<file path="config.mk">
export PLATFORM = asap7
export DESIGN_NAME = droop_detector_flat
export DESIGN_NICKNAME = d
export VERILOG_FILES = /design/src/rtl/droop_pkg.sv /design/src/rtl/droop_if.sv /design/src/rtl/droop_detector_consec.sv /design/src/rtl/droop_detector.sv /design/src/flat_wrapper.sv
export SDC_FILE = /design/constraint.sdc
export NUM_CORES = 1
export LEC_CHECK = 0
export BUFFER_PORTS_ARGS = -buffer_cell BUFx2_ASAP7_75t_R
export CORE_ASPECT_RATIO = 1.1
export CORE_MARGIN = 0.5
export CORE_UTILIZATION = 52
export CORNER = TC
export DETAILED_ROUTE_END_ITERATION = 8
export GPL_TIMING_DRIVEN = 0
export PLACE_DENSITY_LB_ADDON = 0.15
export SLEW_MARGIN = 20
export SYNTH_ARGS = -nofsm -noshare
export SYNTH_HDL_FRONTEND = slang
export SYNTH_SLANG_ARGS = --single-unit
</file>
<file path="constraint.sdc">
# times in ps, capacitances in fF
create_clock -name refclk -period 480 [get_ports refclk]
set_input_delay 96 -clock refclk [delete_from_list [all_inputs] [get_ports refclk]]
set_output_delay 96 -clock refclk [all_outputs]
set_load 2 [all_outputs]
</file>
<file path="src/rtl/droop_pkg.sv">
// Shared types and helpers for both ends of the brake interface.
package droop_pkg;

    typedef enum logic [1:0] {
        DISARMED = 2'd0,
        ARMED    = 2'd1,
        TRIP     = 2'd2,
        COOLDOWN = 2'd3
    } droop_det_state_t;

    // Brake state as seen by the PLL droop manager.
    typedef enum logic [1:0] {
        BRAKES_OFF     = 2'd0,
        BRAKES_ON      = 2'd1,
        BRAKES_RELEASE = 2'd2
    } brake_state_t;

    localparam int unsigned DEF_VMON_W           = 10;
    localparam int unsigned DEF_DEBOUNCE         = 2;
    localparam int unsigned DEF_RELEASE_CYCLES   = 4;
    localparam int unsigned DEF_MIN_BRAKE_CYCLES = 16;
    localparam int unsigned DEF_LOCKOUT_CYCLES   = 64;
    localparam int unsigned DEF_CNT_W            = 16;

    // Increment that sticks at the all-ones value of a w-bit field (w <= 32).
    function automatic logic [31:0] sat_inc(input logic [31:0] v, input int unsigned w);
        logic [31:0] max_v;
        max_v = (w >= 32) ? '1 : ((32'd1 << w) - 32'd1);
        return (v >= max_v) ? v : v + 32'd1;
    endfunction

endpackage

</file>
<file path="src/rtl/droop_if.sv">
// Monitor inputs, brake handshake and telemetry between the detector and its consumers.
interface droop_if
    import droop_pkg::*;
#(
    parameter int unsigned VMON_W = DEF_VMON_W,
    parameter int unsigned CNT_W  = DEF_CNT_W
);
    logic                   enable;
    logic [VMON_W-1:0]      vmon_code;
    logic                   vmon_valid;
    logic [VMON_W-1:0]      thr_assert;
    logic [VMON_W-1:0]      thr_release;
    logic                   mgr_idle;
    logic                   brake;
    droop_det_state_t       det_state;
    logic [CNT_W-1:0]       event_count;
    logic [CNT_W-1:0]       retrig_count;
    logic [VMON_W-1:0]      min_code;

    modport master (
        input  enable, vmon_code, vmon_valid, thr_assert, thr_release, mgr_idle,
        output brake, det_state, event_count, retrig_count, min_code
    );

    modport slave (
        output enable, vmon_code, vmon_valid, thr_assert, thr_release, mgr_idle,
        input  brake, det_state, event_count, retrig_count, min_code
    );

endinterface

</file>
<file path="src/rtl/droop_detector_consec.sv">
// Consecutive-sample counter: invalid cycles hold, a failing valid sample clears.
module consec_counter #(
    parameter int unsigned TARGET = 2
) (
    input  logic refclk,
    input  logic resetn,
    input  logic clr_i,
    input  logic valid_i,
    input  logic hit_i,
    output logic reached_o
);
    localparam int unsigned W = $clog2(TARGET + 1);

    logic [W-1:0] cnt_q, cnt_d;

    always_comb begin
        cnt_d = cnt_q;
        if (clr_i) begin
            cnt_d = '0;
        end else if (valid_i) begin
            if (!hit_i)
                cnt_d = '0;
            else if (cnt_q < W'(TARGET))
                cnt_d = cnt_q + 1'b1;
        end
    end

    // Reached includes the sample presented this cycle.
    assign reached_o = (cnt_d == W'(TARGET));

    always_ff @(posedge refclk or negedge resetn) begin
        if (!resetn) cnt_q <= '0;
        else         cnt_q <= cnt_d;
    end

endmodule

</file>
<file path="src/rtl/droop_detector.sv">
// Supply-droop detector: debounced trip, hysteretic hold, manager-gated re-arm.
module droop_detector
    import droop_pkg::*;
#(
    parameter int unsigned VMON_W           = DEF_VMON_W,
    parameter int unsigned DEBOUNCE         = DEF_DEBOUNCE,
    parameter int unsigned RELEASE_CYCLES   = DEF_RELEASE_CYCLES,
    parameter int unsigned MIN_BRAKE_CYCLES = DEF_MIN_BRAKE_CYCLES,
    parameter int unsigned LOCKOUT_CYCLES   = DEF_LOCKOUT_CYCLES,
    parameter int unsigned CNT_W            = DEF_CNT_W
) (
    input  logic     refclk,
    input  logic     resetn,
    droop_if.master  bus
);
    localparam int unsigned HOLD_W = $clog2(MIN_BRAKE_CYCLES + 1);
    localparam int unsigned LOCK_W = $clog2(LOCKOUT_CYCLES + 1);

    droop_det_state_t    state_q, state_d;
    logic                brake_q, brake_d;
    logic [HOLD_W-1:0]   hold_q, hold_d;
    logic [LOCK_W-1:0]   lock_q, lock_d;
    logic [CNT_W-1:0]    event_q, event_d;
    logic [CNT_W-1:0]    retrig_q, retrig_d;
    logic [VMON_W-1:0]   min_q, min_d;

    logic [VMON_W-1:0]   thr_rel_eff;
    logic                below, above;
    logic                ast_reached, rel_reached;

    // Release never sits below assert, so a bad config cannot chatter.
    assign thr_rel_eff = (bus.thr_release > bus.thr_assert) ? bus.thr_release : bus.thr_assert;
    assign below = bus.vmon_valid && (bus.vmon_code < bus.thr_assert);
    assign above = bus.vmon_valid && (bus.vmon_code >= thr_rel_eff);

    consec_counter #(.TARGET(DEBOUNCE)) u_assert_cnt (
        .refclk    (refclk),
        .resetn    (resetn),
        .clr_i     ((state_q == DISARMED) || (state_q == TRIP)),
        .valid_i   (bus.vmon_valid),
        .hit_i     (below),
        .reached_o (ast_reached)
    );

    consec_counter #(.TARGET(RELEASE_CYCLES)) u_release_cnt (
        .refclk    (refclk),
        .resetn    (resetn),
        .clr_i     (state_q != TRIP),
        .valid_i   (bus.vmon_valid),
        .hit_i     (above),
        .reached_o (rel_reached)
    );

    always_ff @(posedge refclk or negedge resetn) begin
        if (!resetn) state_q <= DISARMED;
        else         state_q <= state_d;
    end

    always_comb begin
        state_d = state_q;
        if (!bus.enable) begin
            state_d = DISARMED;
        end else begin
            unique case (state_q)
                DISARMED: state_d = ARMED;
                ARMED:    if (ast_reached) state_d = TRIP;
                TRIP:     if (hold_q == '0 && rel_reached) state_d = COOLDOWN;
                COOLDOWN: begin
                    if (ast_reached)                         state_d = TRIP;
                    else if (lock_q == '0 && bus.mgr_idle)   state_d = ARMED;
                end
                default:  state_d = DISARMED;
            endcase
        end
    end

    always_comb begin
        brake_d  = (state_d == TRIP);
        hold_d   = hold_q;
        lock_d   = lock_q;
        event_d  = event_q;
        retrig_d = retrig_q;
        min_d    = min_q;

        // Timers preload while outside their state so entry sees the full count.
        if (state_q != TRIP)      hold_d = HOLD_W'(MIN_BRAKE_CYCLES - 1);
        else if (hold_q != '0)    hold_d = hold_q - 1'b1;
        if (state_q != COOLDOWN)  lock_d = LOCK_W'(LOCKOUT_CYCLES - 1);
        else if (lock_q != '0)    lock_d = lock_q - 1'b1;

        if (state_q == ARMED && state_d == TRIP)
            event_d = CNT_W'(sat_inc(32'(event_q), CNT_W));
        if (state_q == COOLDOWN && state_d == TRIP)
            retrig_d = CNT_W'(sat_inc(32'(retrig_q), CNT_W));

        if (state_q != TRIP && state_d == TRIP)
            min_d = bus.vmon_code;
        else if (state_q == TRIP && bus.vmon_valid && bus.vmon_code < min_q)
            min_d = bus.vmon_code;
    end

    always_ff @(posedge refclk or negedge resetn) begin
        if (!resetn) begin
            brake_q  <= 1'b0;
            hold_q   <= '0;
            lock_q   <= '0;
            event_q  <= '0;
            retrig_q <= '0;
            min_q    <= '1;
        end else begin
            brake_q  <= brake_d;
            hold_q   <= hold_d;
            lock_q   <= lock_d;
            event_q  <= event_d;
            retrig_q <= retrig_d;
            min_q    <= min_d;
        end
    end

    assign bus.brake        = brake_q;
    assign bus.det_state    = state_q;
    assign bus.event_count  = event_q;
    assign bus.retrig_count = retrig_q;
    assign bus.min_code     = min_q;

endmodule
</file>
<file path="src/flat_wrapper.sv">
// flat-port wrapper written by rule: the top's interface ports become plain ports
module droop_detector_flat import droop_pkg::*;
#(
    parameter int unsigned VMON_W           = DEF_VMON_W,
    parameter int unsigned DEBOUNCE         = DEF_DEBOUNCE,
    parameter int unsigned RELEASE_CYCLES   = DEF_RELEASE_CYCLES,
    parameter int unsigned MIN_BRAKE_CYCLES = DEF_MIN_BRAKE_CYCLES,
    parameter int unsigned LOCKOUT_CYCLES   = DEF_LOCKOUT_CYCLES,
    parameter int unsigned CNT_W            = DEF_CNT_W
)
  (refclk, resetn, bus_enable, bus_vmon_code, bus_vmon_valid, bus_thr_assert, bus_thr_release, bus_mgr_idle, bus_brake, bus_det_state, bus_event_count, bus_retrig_count, bus_min_code);
  droop_if #(.VMON_W(VMON_W), .CNT_W(CNT_W)) bus_i ();
  input  logic refclk;
  input  logic resetn;
  input wire logic [$bits(bus_i.enable)-1:0] bus_enable;
  input wire logic [$bits(bus_i.vmon_code)-1:0] bus_vmon_code;
  input wire logic [$bits(bus_i.vmon_valid)-1:0] bus_vmon_valid;
  input wire logic [$bits(bus_i.thr_assert)-1:0] bus_thr_assert;
  input wire logic [$bits(bus_i.thr_release)-1:0] bus_thr_release;
  input wire logic [$bits(bus_i.mgr_idle)-1:0] bus_mgr_idle;
  output wire logic [$bits(bus_i.brake)-1:0] bus_brake;
  output wire logic [$bits(bus_i.det_state)-1:0] bus_det_state;
  output wire logic [$bits(bus_i.event_count)-1:0] bus_event_count;
  output wire logic [$bits(bus_i.retrig_count)-1:0] bus_retrig_count;
  output wire logic [$bits(bus_i.min_code)-1:0] bus_min_code;
  assign bus_i.enable = bus_enable;
  assign bus_i.vmon_code = bus_vmon_code;
  assign bus_i.vmon_valid = bus_vmon_valid;
  assign bus_i.thr_assert = bus_thr_assert;
  assign bus_i.thr_release = bus_thr_release;
  assign bus_i.mgr_idle = bus_mgr_idle;
  assign bus_brake = bus_i.brake;
  assign bus_det_state = bus_i.det_state;
  assign bus_event_count = bus_i.event_count;
  assign bus_retrig_count = bus_i.retrig_count;
  assign bus_min_code = bus_i.min_code;
  droop_detector #(.VMON_W(VMON_W), .DEBOUNCE(DEBOUNCE), .RELEASE_CYCLES(RELEASE_CYCLES), .MIN_BRAKE_CYCLES(MIN_BRAKE_CYCLES), .LOCKOUT_CYCLES(LOCKOUT_CYCLES), .CNT_W(CNT_W)) u_core (.refclk(refclk), .resetn(resetn), .bus(bus_i));
endmodule
</file>
# Yosys cells after proc, flatten, opt, wreduce, memory -nomap -nowiden
# Index checks and enable logic that the tools add are counted.
[classes]
eq_ne = 8
mul = 0
bitwise = 2
shift = 0
muxes = 21
reduce_logical = 20
magnitude_cmp = 8
div_mod_pow = 0
addsub = 6
[op_table]
columns = ["operator", "count"]
rows = [
  ["16-bit by 1-bit adder with 16-bit output (second input constant)", 2],
  ["16-bit >= comparator (second input constant)", 2],
  ["10-bit 2-to-1 mux", 3],
  ["10-bit less-than comparator", 2],
  ["2-bit 2-to-1 mux", 9],
  ["7-bit 2-to-1 mux", 2],
  ["3-bit 2-to-1 mux", 4],
  ["10-bit >= comparator", 1],
  ["10-bit > comparator", 1],
  ["5-bit 2-to-1 mux", 2],
  ["1-bit logical AND", 9],
  ["2-bit equality test (second input constant)", 4],
  ["2-bit case mux with 4 select lines", 1],
  ["7-bit zero test", 1],
  ["7-bit nonzero test", 1],
  ["7-bit by 1-bit subtractor with 7-bit output (second input constant)", 1],
  ["2-bit nonzero test", 3],
  ["5-bit zero test", 1],
  ["5-bit nonzero test", 1],
  ["5-bit by 1-bit subtractor with 5-bit output (second input constant)", 1],
  ["2-bit inequality test (second input constant)", 2],
  ["2-bit AND reduction", 2],
  ["3-bit by 1-bit adder with 3-bit output (second input constant)", 1],
  ["3-bit equality test (second input constant)", 1],
  ["other kinds (7)", 8],
]
[totals]
ram_bits = 0
mem_bits_ro = 0
register_bits = 62
elab_cells = 74
mem_count = 0
latch_bits = 0
out_inout_bits = 45
input_bits = 35

# Logic depth before layout (Yosys ltp)
# Gate-level depths: netlist (run 1).
[logic_depth]
word_depth = 15
ltp_mapped = 13

# Cells and area by module
# Synthesis (run 1) repeated with hierarchy kept, for this count alone.
[hier_totals]
cells_unflattened = 434
area_unflattened_um2 = 59.982
[by_module_without_submodules]
columns = ["mod", "seq_area_each_um2", "area_each_um2", "instances", "cells_each"]
rows = [
  ["droop_detector", 21.608, 54.806, 1, 395],
  ["consec_counter (u_core.u_release_cnt)", 1.137, 3.251, 1, 24],
  ["consec_counter (u_core.u_assert_cnt)", 0.758, 1.925, 1, 15],
]

# Worst setup path before layout (run 1)
# Ideal clock, no wire load.
[synth_timing]
kind = "input-to-reg"
startpoint = "input bus_thr_release[9]"
endpoint = "register u_core.brake_q (netlist: u_core.bus.brake)"
cell_stages = 13
path_slack_ps = 5.8
path_buffers = 2
t_arrival_ps = 450.1
setup_ps = 24.0
required_ps = 456.0
cell_sequence = "XNOR2x2 -> OA211x2 -> AND4x1 -> BUFx3 -> AOI221x1 -> OR2x2 -> BUFx3 -> NAND2x1 -> OA211x2 -> MAJx2 -> OR3x1 -> OA211x2 -> NOR3x1"
[synth_via]
elab_chain_len = 13
[synth_lines]
columns = ["element", "line_no", "text"]
rows = [
  ["start, declared", "flat_wrapper.sv:19", "input wire logic [$bits(bus_i.thr_release)-1:0] bus_thr_release;"],
  ["10-bit > comparator", "droop_detector.sv:32", "assign thr_rel_eff = (bus.thr_release > bus.thr_assert) ? bus.thr_release : bus.thr_assert;"],
  ["10-bit 2-to-1 mux (*)", "droop_detector.sv:32", ""],
  ["10-bit >= comparator (*)", "droop_detector.sv:34", "assign above = bus.vmon_valid && (bus.vmon_code >= thr_rel_eff);"],
  ["1-bit logical AND (*)", "droop_detector.sv:34", ""],
  ["3-bit 2-to-1 mux (*)", "droop_detector_consec.sv:21", "if (!hit_i)"],
  ["3-bit 2-to-1 mux (*)", "droop_detector_consec.sv:20", "end else if (valid_i) begin"],
  ["3-bit 2-to-1 mux (*)", "droop_detector_consec.sv:18", "if (clr_i) begin"],
  ["3-bit equality test (*)", "droop_detector_consec.sv:29", "assign reached_o = (cnt_d == W'(TARGET));"],
  ["1-bit logical AND (*)", "droop_detector.sv:67", "TRIP: if (hold_q == '0 && rel_reached) state_d = COOLDOWN;"],
  ["2-bit 2-to-1 mux (*)", "droop_detector.sv:67", ""],
  ["2-bit case mux with 4 select lines (*)", "droop_detector.sv:64", "unique case (state_q)"],
  ["2-bit 2-to-1 mux (*)", "droop_detector.sv:61", "if (!bus.enable) begin"],
  ["2-bit equality test (*)", "droop_detector.sv:78", "brake_d = (state_d == TRIP);"],
  ["via u_core.brake_d", "droop_detector.sv:20", "logic brake_q, brake_d;"],
  ["end signal, assigned", "droop_detector.sv:111", "brake_q <= brake_d;"],
  ["end, declared", "droop_detector.sv:20", ""],
]
# The timed path passes the listed nets; every way through them passes the cells marked *.
# A chain may end at the register's enable or synchronous reset.

# Worst setup path after layout (run 1)
[layout_timing]
startpoint = "register u_core.event_q[2] (netlist: u_core.bus.event_count[2])"
endpoint = "register u_core.event_q[3] (netlist: u_core.bus.event_count[3])"
[layout_via]
elab_chain_len = 3
[layout_lines]
columns = ["element", "line_no", "text"]
rows = [
  ["start, declared", "droop_detector.sv:23", "logic [CNT_W-1:0] event_q, event_d;"],
  ["start signal, assigned", "droop_detector.sv:114", "event_q <= event_d;"],
  ["16-bit >= comparator", "droop_pkg.sv:29", "return (v >= max_v) ? v : v + 32'd1;"],
  ["1-bit NOT (no line)", "--", ""],
  ["2-bit AND reduction (no line)", "--", ""],
]
# Parallel ways exist; a longest one is shown, timed or not.

==> impl_metrics.tcl, run 1 <==
set metrics [dict create \
    power_leakage_uw 0.05620 \
    finalPower_uw 447.0 \
    vdd_ir_drop_max_uv 3002 \
    fin_cells 715 \
    crit_path_max_fanout 10 \
    fin_tns_setup_ps 0 \
    grt_start_max_net_pins 63 \
    post-route-drc-count 0 \
    io_buffers 77 \
    wl_per_cell_um 1.641 \
    drive_above_1_share 0.3677 \
    tightestPinTransition_ps 223.1 \
    insertion_delay_ps 62 \
    status "finished, final reports clean" \
    drt_iter0_markers 129 \
    h-tree-depth 3 \
    hold_violations 0 \
    clkTransAtPathRegs_ps 22 \
    grt_setup_unrepaired "no" \
    cp-start-kind "flip-flop" \
    die_x_um 11.44 \
    nets 662 \
    finalMaxSlewViolations 0 \
    cts_tree "done" \
    drt-pass1-iter-count 4 \
    cts_buffers 9 \
    max_slew_margin 0.3027 \
    die-area_um2 142.9 \
    syn_area_um2 62.39 \
    yosysWarnings 1 \
    netlist_instances 471 \
    fin_crit_ps 465.6 \
    required_ps 527 \
    async_reset_ff_frac 1.000 \
    start_util 0.5306 \
    io_pins 80 \
    num_antenna_cells 0 \
    grt_first_pass_wirelength_um 1939 \
    min_period_over_period 0.9699 \
    grt_pass1_vias 4468 \
    globalRouteOverflowTotal 0 \
    seq_area_frac_synth 0.3767 \
    cp.arrival_ps 512 \
    drtAntennaViolNets 0 \
    rows 42 \
    clockBufferDepth 2 \
    crit_type "flip-flop to flip-flop" \
    dp_hpwl_um 914.2 \
    setup_viol 0 \
    num_vias 4721 \
    drt_wl_total_um 1173 \
    via_per_inst 6.603 \
    clock_skew_ps 4.519 \
    core-area_um2 117.6 \
    ctsRootBufferMaster "BUFx4" \
    synthToLayoutAreaGrowth_pct 21.22 \
    fill_cells 680 \
    dp_cells 693 \
    grt_use_total 0.1030 \
    hp-class "primary input to async pin" \
    yosys_most_used_dff "DFFASRHQNx1" \
    avgSynthCellArea_um2 0.1325 \
    synth-seq-cells 62 \
    fmaxAchievable_mhz 2148 \
    fp.dieH_um 12.49 \
    holdWs_ps 54.01 \
    power.density_mw_per_mm2 5910 \
    drv_cap 0 \
    gp_congestion 0.5487 \
    synth_cell_types 36 \
    crit_path_end_kind "flip-flop" \
    cts_sinks 62 \
]
-- cell usage after synthesis, types with 2 or more instances --
cell type / instances / share of area
NOR3x1: 6 / 0.015
OR3x1: 31 / 0.043
AO22x1: 7 / 0.015
NOR2x1: 11 / 0.015
XNOR2x2: 27 / 0.069
XOR2x2: 9 / 0.023
OAI21x1: 15 / 0.028
MAJx2: 13 / 0.027
OR4x1: 17 / 0.028
AOI21x1: 6 / 0.011
OA211x2: 13 / 0.024
AND3x1: 24 / 0.034
AND2x2: 29 / 0.041
DFFASRHQNx1: 62 / 0.38
OR2x2: 10 / 0.014
INVx1: 83 / 0.058
AO221x1: 6 / 0.014
AOI211x1: 2 / 0.0056
OA21x2: 18 / 0.029
BUFx2: 7 / 0.0082
BUFx3: 3 / 0.0042
AND4x1: 6 / 0.0098
AO21x1: 23 / 0.032
NAND2x1: 28 / 0.039
XNOR2x1: 2 / 0.0056
AO32x1: 3 / 0.0056
-- logic make-up (layout without fill, tap and decap cells) --
family	count (synthesis)	count (layout)	share of synthesized area
and+or+nand+nor	165	165	0.2449
AOI/OAI and AO/OA	98	98	0.1792
buffers and inverters	94	193	0.07291
DFF	62	62	0.3767
xor gates and xnor gates	38	38	0.09815
adders and majority gates	13	13	0.02734
other	1	62	0.0007011
-- sequential cells by signal (all words and copies together), names as in the netlist --
signal / cells
u_core.bus.brake: 1
u_core.bus.retrig_count: 16
u_core.u_release_cnt.cnt_q: 3
u_core.bus.event_count: 16
u_core.bus.det_state: 2
u_core.hold_q: 5
u_core.u_assert_cnt.cnt_q: 2
u_core.bus.min_code: 10
u_core.lock_q: 7
-- layout by cell type (no fill, tap or decap), types with 3 or more instances in the layout --
master / n
INVx1: 83
BUFx2: 83
DFFASRHQNx1: 62
TIEHIx1: 62
OR3x1: 31
AND2x2: 29
NAND2x1: 28
XNOR2x2: 27
AND3x1: 24
AO21x1: 23
OA21x2: 18
OR4x1: 17
OAI21x1: 15
MAJx2: 13
OA211x2: 13
NOR2x1: 11
OR2x2: 10
BUFx3: 10
XOR2x2: 9
BUFx4: 9
AO22x1: 7
NOR3x1: 6
AO221x1: 6
AOI21x1: 6
AND4x1: 6
AO32x1: 3
-- metal layers --
metal / track usage / vias to the layer above / routed length (um)
M2: 0.2260 / 2570 / 455
M5: 0.02808 / 0 / 37
M7: 0 / - / 0
M3: 0.2192 / 260 / 599
M6: 0 / 0 / 0
M4: 0.02818 / 54 / 80
M1: - / 1837 / -
-- path summary, 6_finish.rpt --
check	startpoint	slack [ps]	endpoint	cells after the start
min reg2reg	u_core.bus.retrig_count[14]	60	u_core.bus.retrig_count[15]	1
max in group asynchronous	resetn	309	u_core.bus.min_code[4]	1
min in group refclk	bus_vmon_valid	55	u_core.u_assert_cnt.cnt_q[1]	2
min	resetn	54	u_core.u_release_cnt.cnt_q[0]	1
max	u_core.bus.event_count[2]	14	u_core.bus.event_count[3]	12
max reg2reg	u_core.bus.event_count[2]	14	u_core.bus.event_count[3]	12
-- worst max-delay path, stage by stage (launching register included) --
cell	delay (ps)
DFFASRHQNx1	67
OR4x1	46
OR3x1	41
OR4x1	44
OR3x1	39
OR4x1	50
OR3x1	32
INVx1	9
OR3x1	26
BUFx6f	28
OR3x2	23
OR2x2	21
XNOR2x1	21
-- area by class of cell --
cell class	count	area [um2]	share of cell area
plain buffers	11	0.9769	0.01292
inverters	83	3.630	0.04800
repair buffers	84	6.240	0.08251
multi-input cells	314	34.29	0.4534
clock buffers	13	1.677	0.02217
clock inverters	2	0.1458	0.001928
flip-flops and latches	62	23.50	0.3108
well taps	84	2.449	0.03239
tie cells	62	2.712	0.03586
-- power by group --
group          total, uW  internal (uW)  switching (uW)
clock network        121           66.4            54.6
registers            158            146            12.1
logic                168           84.3            83.9
-- stage by stage --
step	util	worst slack [ps]	area (um2)
6_report	0.6432	14.44	75.63
5_1_grt	0.6432	2.525	75.63
4_1_cts	0.6407	2.214	75.33
3_5_place_dp	0.6220	-44.73	73.13
3_3_place_gp	0.6219	-44.67	73.12
2_1_floorplan	-	5.810	65.06
-- repair_timing --
action | 4_1_cts | 5_1_grt
cloned | 0 | 0
hold buffers | 0 | 0
setup endpoints to repair | 7 | 8
gates resized for setup | 1 | 1
pin swaps | 0 | 3
setup buffers | 4 | 3
No activity file was read; power rests on OpenSTA's default activity.
==> run 2: changes to the inputs <==
BUFFER_PORTS_ARGS = -buffer_cell BUFx4_ASAP7_75t_R   (was -buffer_cell BUFx2_ASAP7_75t_R)
==> impl_metrics.tcl, run 2 (synthesis gave the netlist of run 1 again) <==
set metrics [dict create \
    cts_buffers 9 \
    wl_per_cell_um 1.623 \
    drt_iter0_markers 94 \
    synthToLayoutAreaGrowth_pct 25.12 \
    drtAntennaViolNets 0 \
    p_int_uw 309.1 \
    finalMaxSlewViolations 0 \
    combPwrFrac 0.395 \
    crit_path_max_incr_delay_ps 67 \
    drt_wl_total_um 1165 \
    crit_path_max_fanout 10 \
    io_buffers 77 \
    insertion_delay_ps 62 \
    swShare 0.3289 \
    final_util 0.6639 \
    start_util 0.5306 \
    power_leakage_uw 0.06146 \
    cp-start-kind "flip-flop" \
    cp_cell_sequence "OR4x1 > OR3x1 > OR4x1 > OR3x1 > OR4x1 > OR3x1 > INVx1 > OR3x1 > BUFx6f > OR3x2 > OR2x2 > XNOR2x1" \
    mostFrequentLayoutCells "BUFx4 (86), INVx1 (83), DFFASRHQNx1 (62), TIEHIx1 (62), OR3x1 (31)" \
    nets 664 \
    hp-class "primary input to async pin" \
    grt_start_max_net_pins 63 \
    crit_path_end_kind "flip-flop" \
    seq_power_share 0.344 \
    num_antenna_cells 0 \
    p_sw_uw 151.5 \
    io_pins 80 \
    h-tree-depth 3 \
    ctsRootBufferMaster "BUFx4" \
    fin_crit_ps 468.7 \
    core-area_um2 117.6 \
    cts_tree "done" \
    final_area_um2 78.06 \
    num_vias 4700 \
    via_per_inst 6.546 \
    wl_m2_um 432 \
    die_x_um 11.44 \
    power.density_mw_per_mm2 5901 \
    vdd_ir_drop_max_uv 3312 \
    grt_pass1_vias 4363 \
    multi_input_area_um2 34.29 \
    grt_first_pass_wirelength_um 1934 \
    drv_cap 0 \
    finalPower_uw 460.6 \
    pre_cts_ws_ps -47.33 \
    hold_violations 0 \
    required_ps 523 \
    max_slew_margin 0.4378 \
    globalRouteOverflowTotal 0 \
    fill_cells 681 \
    wl_m4_um 96 \
    cp.arrival_ps 512 \
    setup_viol 0 \
    placed_cell_area_um2 75.36 \
    rows 42 \
    regArea_um2 23.50 \
    slowest_stage "DFFASRHQNx1" \
    crit_path_frequent_cell "OR3x1" \
    path_delay_family "simple AND/OR/NAND/NOR gates" \
    fp.dieH_um 12.49 \
    power.share.clock 0.261 \
    post-route-drc-count 0 \
    min_period_over_period 0.9764 \
    postCtsHoldBufs 0 \
    drive_above_1_share 0.3707 \
    clockBufferDepth 2 \
    status "finished, final reports clean" \
    tightestPinTransition_ps 179.9 \
    dp_hpwl_um 913.7 \
    clkTransAtPathRegs_ps 21 \
    holdWs_ps 51.38 \
    clock_skew_ps 4.247 \
    crit_type "flip-flop to flip-flop" \
    final_common_cell "BUFx4" \
    die-area_um2 142.9 \
    path_buf_inv 2 \
    setup_slack_ps 11.35 \
    drt-pass1-iter-count 4 \
    gp_congestion 0.5448 \
    wl_m3_um 607 \
    grt_use_total 0.1033 \
    cts_sinks 62 \
    fmaxAchievable_mhz 2134 \
]
run 2: changes by cell type in the layout (fill, tap and decap cells not counted), sizes merged:
cell | previous run | this run
BUF | 108 | 111
run 2: final timing paths:
kind,start,endpoint,slack [ps],cells past startpoint
min in group refclk,bus_vmon_valid,u_core.u_assert_cnt.cnt_q[1],57,2
worst min-delay path,resetn,u_core.u_release_cnt.cnt_q[0],51,1
worst max-delay path,u_core.bus.event_count[2],u_core.bus.event_count[3],11,12
worst min register to register,u_core.bus.event_count[15],u_core.bus.event_count[15],60,1
worst max register to register,u_core.bus.event_count[2],u_core.bus.event_count[3],11,12
max in group asynchronous,resetn,u_core.bus.min_code[1],331,1
run 2: worst register-to-register path, delay by kind of cell, from the launching register on:
kind          cells  stage delay (ps)
buf+inv           2               37
simple gates      9              325
xor+xnor          1               21
flops             1               67
run 2: layout make-up:
cell class | count | area share
tie | 62 | 0.03474
sequential | 62 | 0.3011
clock inverter | 2 | 0.002055
inverter | 83 | 0.04651
timing repair buffer | 86 | 0.1108
tap | 84 | 0.03138
clock buffer | 14 | 0.02167
multi-input combinational | 314 | 0.4393
buffer | 11 | 0.01251
run 2: power groups by stage:
stage	Sequential [uW]	Combinational (uW)	Clock, uW
4_1_cts	159	179	122
2_1_floorplan	161	119	0
6_report	158	182	120
5_1_grt	159	191	127
3_5_place_dp	163	175	0
3_3_place_gp	163	174	0
run 2: per-layer routing:
| layer | track usage | share of wire |
|---|---|---|
| M2 | 0.2354 | 0.37 |
| M3 | 0.2132 | 0.52 |
| M4 | 0.02845 | 0.082 |
| M5 | 0.02749 | 0.025 |
| M6 | 0 | 0 |
| M7 | 0 | 0 |
run 2: metrics by stage:
step / instances / setup TNS, ps
6_report: 718 / 0
5_1_grt: 718 / -0.2108
4_1_cts: 712 / -7.310
3_5_place_dp: 693 / -236.5
3_3_place_gp: 693 / -208.0
2_1_floorplan: 532 / 0
run 2: repair_timing:
action	4_1_cts	5_1_grt
endpoints found under the setup margin	7	12
resized for setup	0	2
setup buffers	3	6
pin swaps	2	5
==> run 3: changes to the inputs <==
SYNTH_HIERARCHICAL = 1   (was default)
SYNTH_MINIMUM_KEEP_SIZE = 0   (was default)
TNS_END_PERCENT = 10   (was default)
==> impl_metrics.tcl, run 3 <==
set metrics [dict create \
    synthToLayoutAreaGrowth_pct 27.95 \
    crit_type "primary input to flip-flop" \
    start_util 0.5337 \
    yosysWarnings 35 \
    seq_area_frac_synth 0.3918 \
    slowest_stage "OR4x1" \
    mostFrequentLayoutCells "BUFx4 (85), INVx1 (79), DFFASRHQNx1 (62), TIEHIx1 (62), XNOR2x2 (30)" \
    async_reset_ff_frac 1.000 \
    insertion_delay_ps 62 \
    grt_pass1_vias 4181 \
    syn_area_um2 59.98 \
    synthTopCellsByCount "INVx1 (83), DFFASRHQNx1 (62), AO21x1 (30), XNOR2x2 (30), AND2x2 (27)" \
    drtAntennaViolNets 0 \
    final_area_um2 76.75 \
    rows 41 \
    hp-class "flip-flop to flip-flop" \
    clock_skew_ps 4.243 \
    drive_above_1_share 0.4083 \
    max_slew_margin 0.4897 \
    cp-start-kind "primary input" \
    grt_setup_unrepaired "yes" \
    failed_checks "setup timing" \
    via_per_inst 6.438 \
    dp_hpwl_um 844.1 \
    cp.arrival_ps 648 \
    cts_tree "done" \
    worstReg2RegEnd "u_core/bus.event_count[14]" \
    drt-pass1-iter-count 3 \
    num_antenna_cells 0 \
    die-area_um2 137.8 \
    wl_per_cell_um 1.606 \
    crit_path_max_fanout 3 \
    final_common_cell "BUFx4" \
    cp-endpoint "u_core/bus.event_count[14]" \
    finalPower_uw 374.0 \
    synth-seq-cells 62 \
    netlist_instances 434 \
    avgSynthCellArea_um2 0.1382 \
    power.density_mw_per_mm2 4873 \
    fin_crit_ps 607.4 \
    clockBufferDepth 2 \
    grt_use_total 0.1005 \
    synth_cell_types 39 \
    path_buf_inv 2 \
    fmaxAchievable_mhz 1646 \
    ctsRootBufferMaster "BUFx4" \
    postCtsHoldBufs 0 \
    drt_wl_total_um 1095 \
    core-area_um2 112.4 \
    tightestPinTransition_ps 163.3 \
    setup_viol 33 \
    yosys_most_used_dff "DFFASRHQNx1" \
    min_period_over_period 1.265 \
    cp.depth 23 \
    cp_cell_sequence "BUFx12f > INVx8 > NOR2x2 > MAJx2 > MAJx2 > MAJx2 > MAJx2 > MAJx2 > MAJx2 > MAJx2 > OA211x2 > AND3x1 > AND2x2 > OA21x2 > AND4x1 > OA31x2 > NAND3x2 > OR3x2 > OR2x2 > OR3x1 > OR4x1 > OR3x1 > AOI21x1" \
    placed_cell_area_um2 73.18 \
    setup_slack_ps -127.4 \
    synthTopCellsByArea "DFFASRHQNx1 (39%), XNOR2x2 (8.0%), INVx1 (6.1%)" \
    fp.dieH_um 12.26 \
    num_vias 4391 \
    crit_path_frequent_cell "MAJx2" \
    finalMaxSlewViolations 0 \
    yosysTopAreaCell "DFFASRHQNx1" \
    hold_violations 0 \
    ff2ff_setup_slack_ps 52 \
    drv_cap 0 \
    die_x_um 11.24 \
    gp_congestion 0.5403 \
    yosysMostFrequentCell "INVx1" \
    io_buffers 79 \
    io_pins 80 \
    critPathLaunch "bus_thr_assert[0]" \
    nets 630 \
    crit_path_end_kind "flip-flop" \
    grt_start_max_net_pins 63 \
    crit_path_max_incr_delay_ps 45 \
    vdd_ir_drop_max_uv 2538 \
    synth_top_area_share 0.3918 \
    r2r_cells 12 \
    cts_sinks 62 \
    drt_iter0_markers 111 \
    h-tree-depth 3 \
    path_delay_family "simple AND/OR/NAND/NOR gates" \
    globalRouteOverflowTotal 0 \
    power_leakage_uw 0.06483 \
    required_ps 520 \
    clkTransAtPathRegs_ps 20 \
    post-route-drc-count 0 \
    r2r-start "u_core/u_assert_cnt/cnt_q[1]" \
    cts_buffers 9 \
    grt_first_pass_wirelength_um 1825 \
    status "finished, violations left" \
]
[run 3: cell type report]
class | count | area (um2)
fillers | 601 | 35.63
multi-input cells | 279 | 32.29
flip-flops and latches | 62 | 23.50
repair buffers | 91 | 9.419
inverters | 85 | 3.995
tie cells | 62 | 2.712
well taps | 82 | 2.391
clock buffers | 13 | 1.604
plain buffers | 5 | 0.5540
clock inverters | 3 | 0.2770
[run 3: worst reg2reg max path, stage delays in order (launching register included)]
cell and delay [ps]:
DFFASRHQNx1 65, INVx1 21, OA211x2 30, OA21x2 24, AND4x1 35, OA31x2 38
NAND3x2 12, OR3x2 35, OR2x2 26, OR3x1 31, OR4x1 45, OR3x1 35
AOI21x1 12
[run 3: metrics by stage]
step	hold WS [ps]	instances	utilization	worst slack, ps	TNS [ps]
after global placement	55.25	654	0.6511	-262.8	-6026
after floorplan	54.70	493	-	-200.3	-3423
after CTS	54.67	681	0.6810	-142.0	-2323
after detailed placement	56.46	654	0.6511	-267.7	-6189
after global routing	52.50	682	0.6829	-138.6	-2270
final	54.33	682	0.6829	-127.4	-2051
[run 3: worst min-delay path by stage]
| stage | startpoint | endpoint | slack, ps | cells past startpoint |
|---|---|---|---|---|
| 2_1_floorplan | u_core/hold_q[4] | u_core/hold_q[3] | 55 | 1 |
| 3_3_place_gp | u_core/hold_q[4] | u_core/hold_q[3] | 55 | 1 |
| 3_5_place_dp | u_core/hold_q[4] | u_core/hold_q[3] | 56 | 1 |
| 4_1_cts | bus_vmon_code[0] | u_core/bus.min_code[0] | 55 | 2 |
| 5_1_grt | bus_vmon_code[0] | u_core/bus.min_code[0] | 52 | 2 |
| 6_report | u_core/hold_q[4] | u_core/hold_q[3] | 54 | 1 |
[run 3: kinds of logic (layout without fill, tap and decap cells)]
group,count (synthesis),count (layout),share of synthesized area
other,3,62,0.002188
flip-flops,62,62,0.3918
adder cells (fa/ha/maj),15,15,0.03281
AND/OR/NAND/NOR,125,125,0.1945
buffers and inverters,90,197,0.07268
XOR/XNOR,39,39,0.1055
AO/OA/AOI/OAI,100,100,0.2005
[run 3: repair_timing]
action	in CTS	in global routing
resized for setup	17	4
hold endpoints to repair	0	0
pin swaps	28	17
setup buffers	11	1
endpoints found under the setup margin	44	44
[run 3: where the power goes]
group	leakage [uW]	switching, uW	internal [uW]
clock network	0.00240	58.0	65.0
registers	0.0109	10.3	126
logic	0.0516	52.0	62.3
total	0.0648	120	254
[run 3: per-layer routing]
layer  up-vias  global-route usage  wire length [um]
M2        2397              0.2288               407
M4          48             0.02757                81
M3         229              0.2066               572
M7           -                   0                 0
M1        1717                   -                 -
M5           0             0.03039                34
M6           0                   0                 0
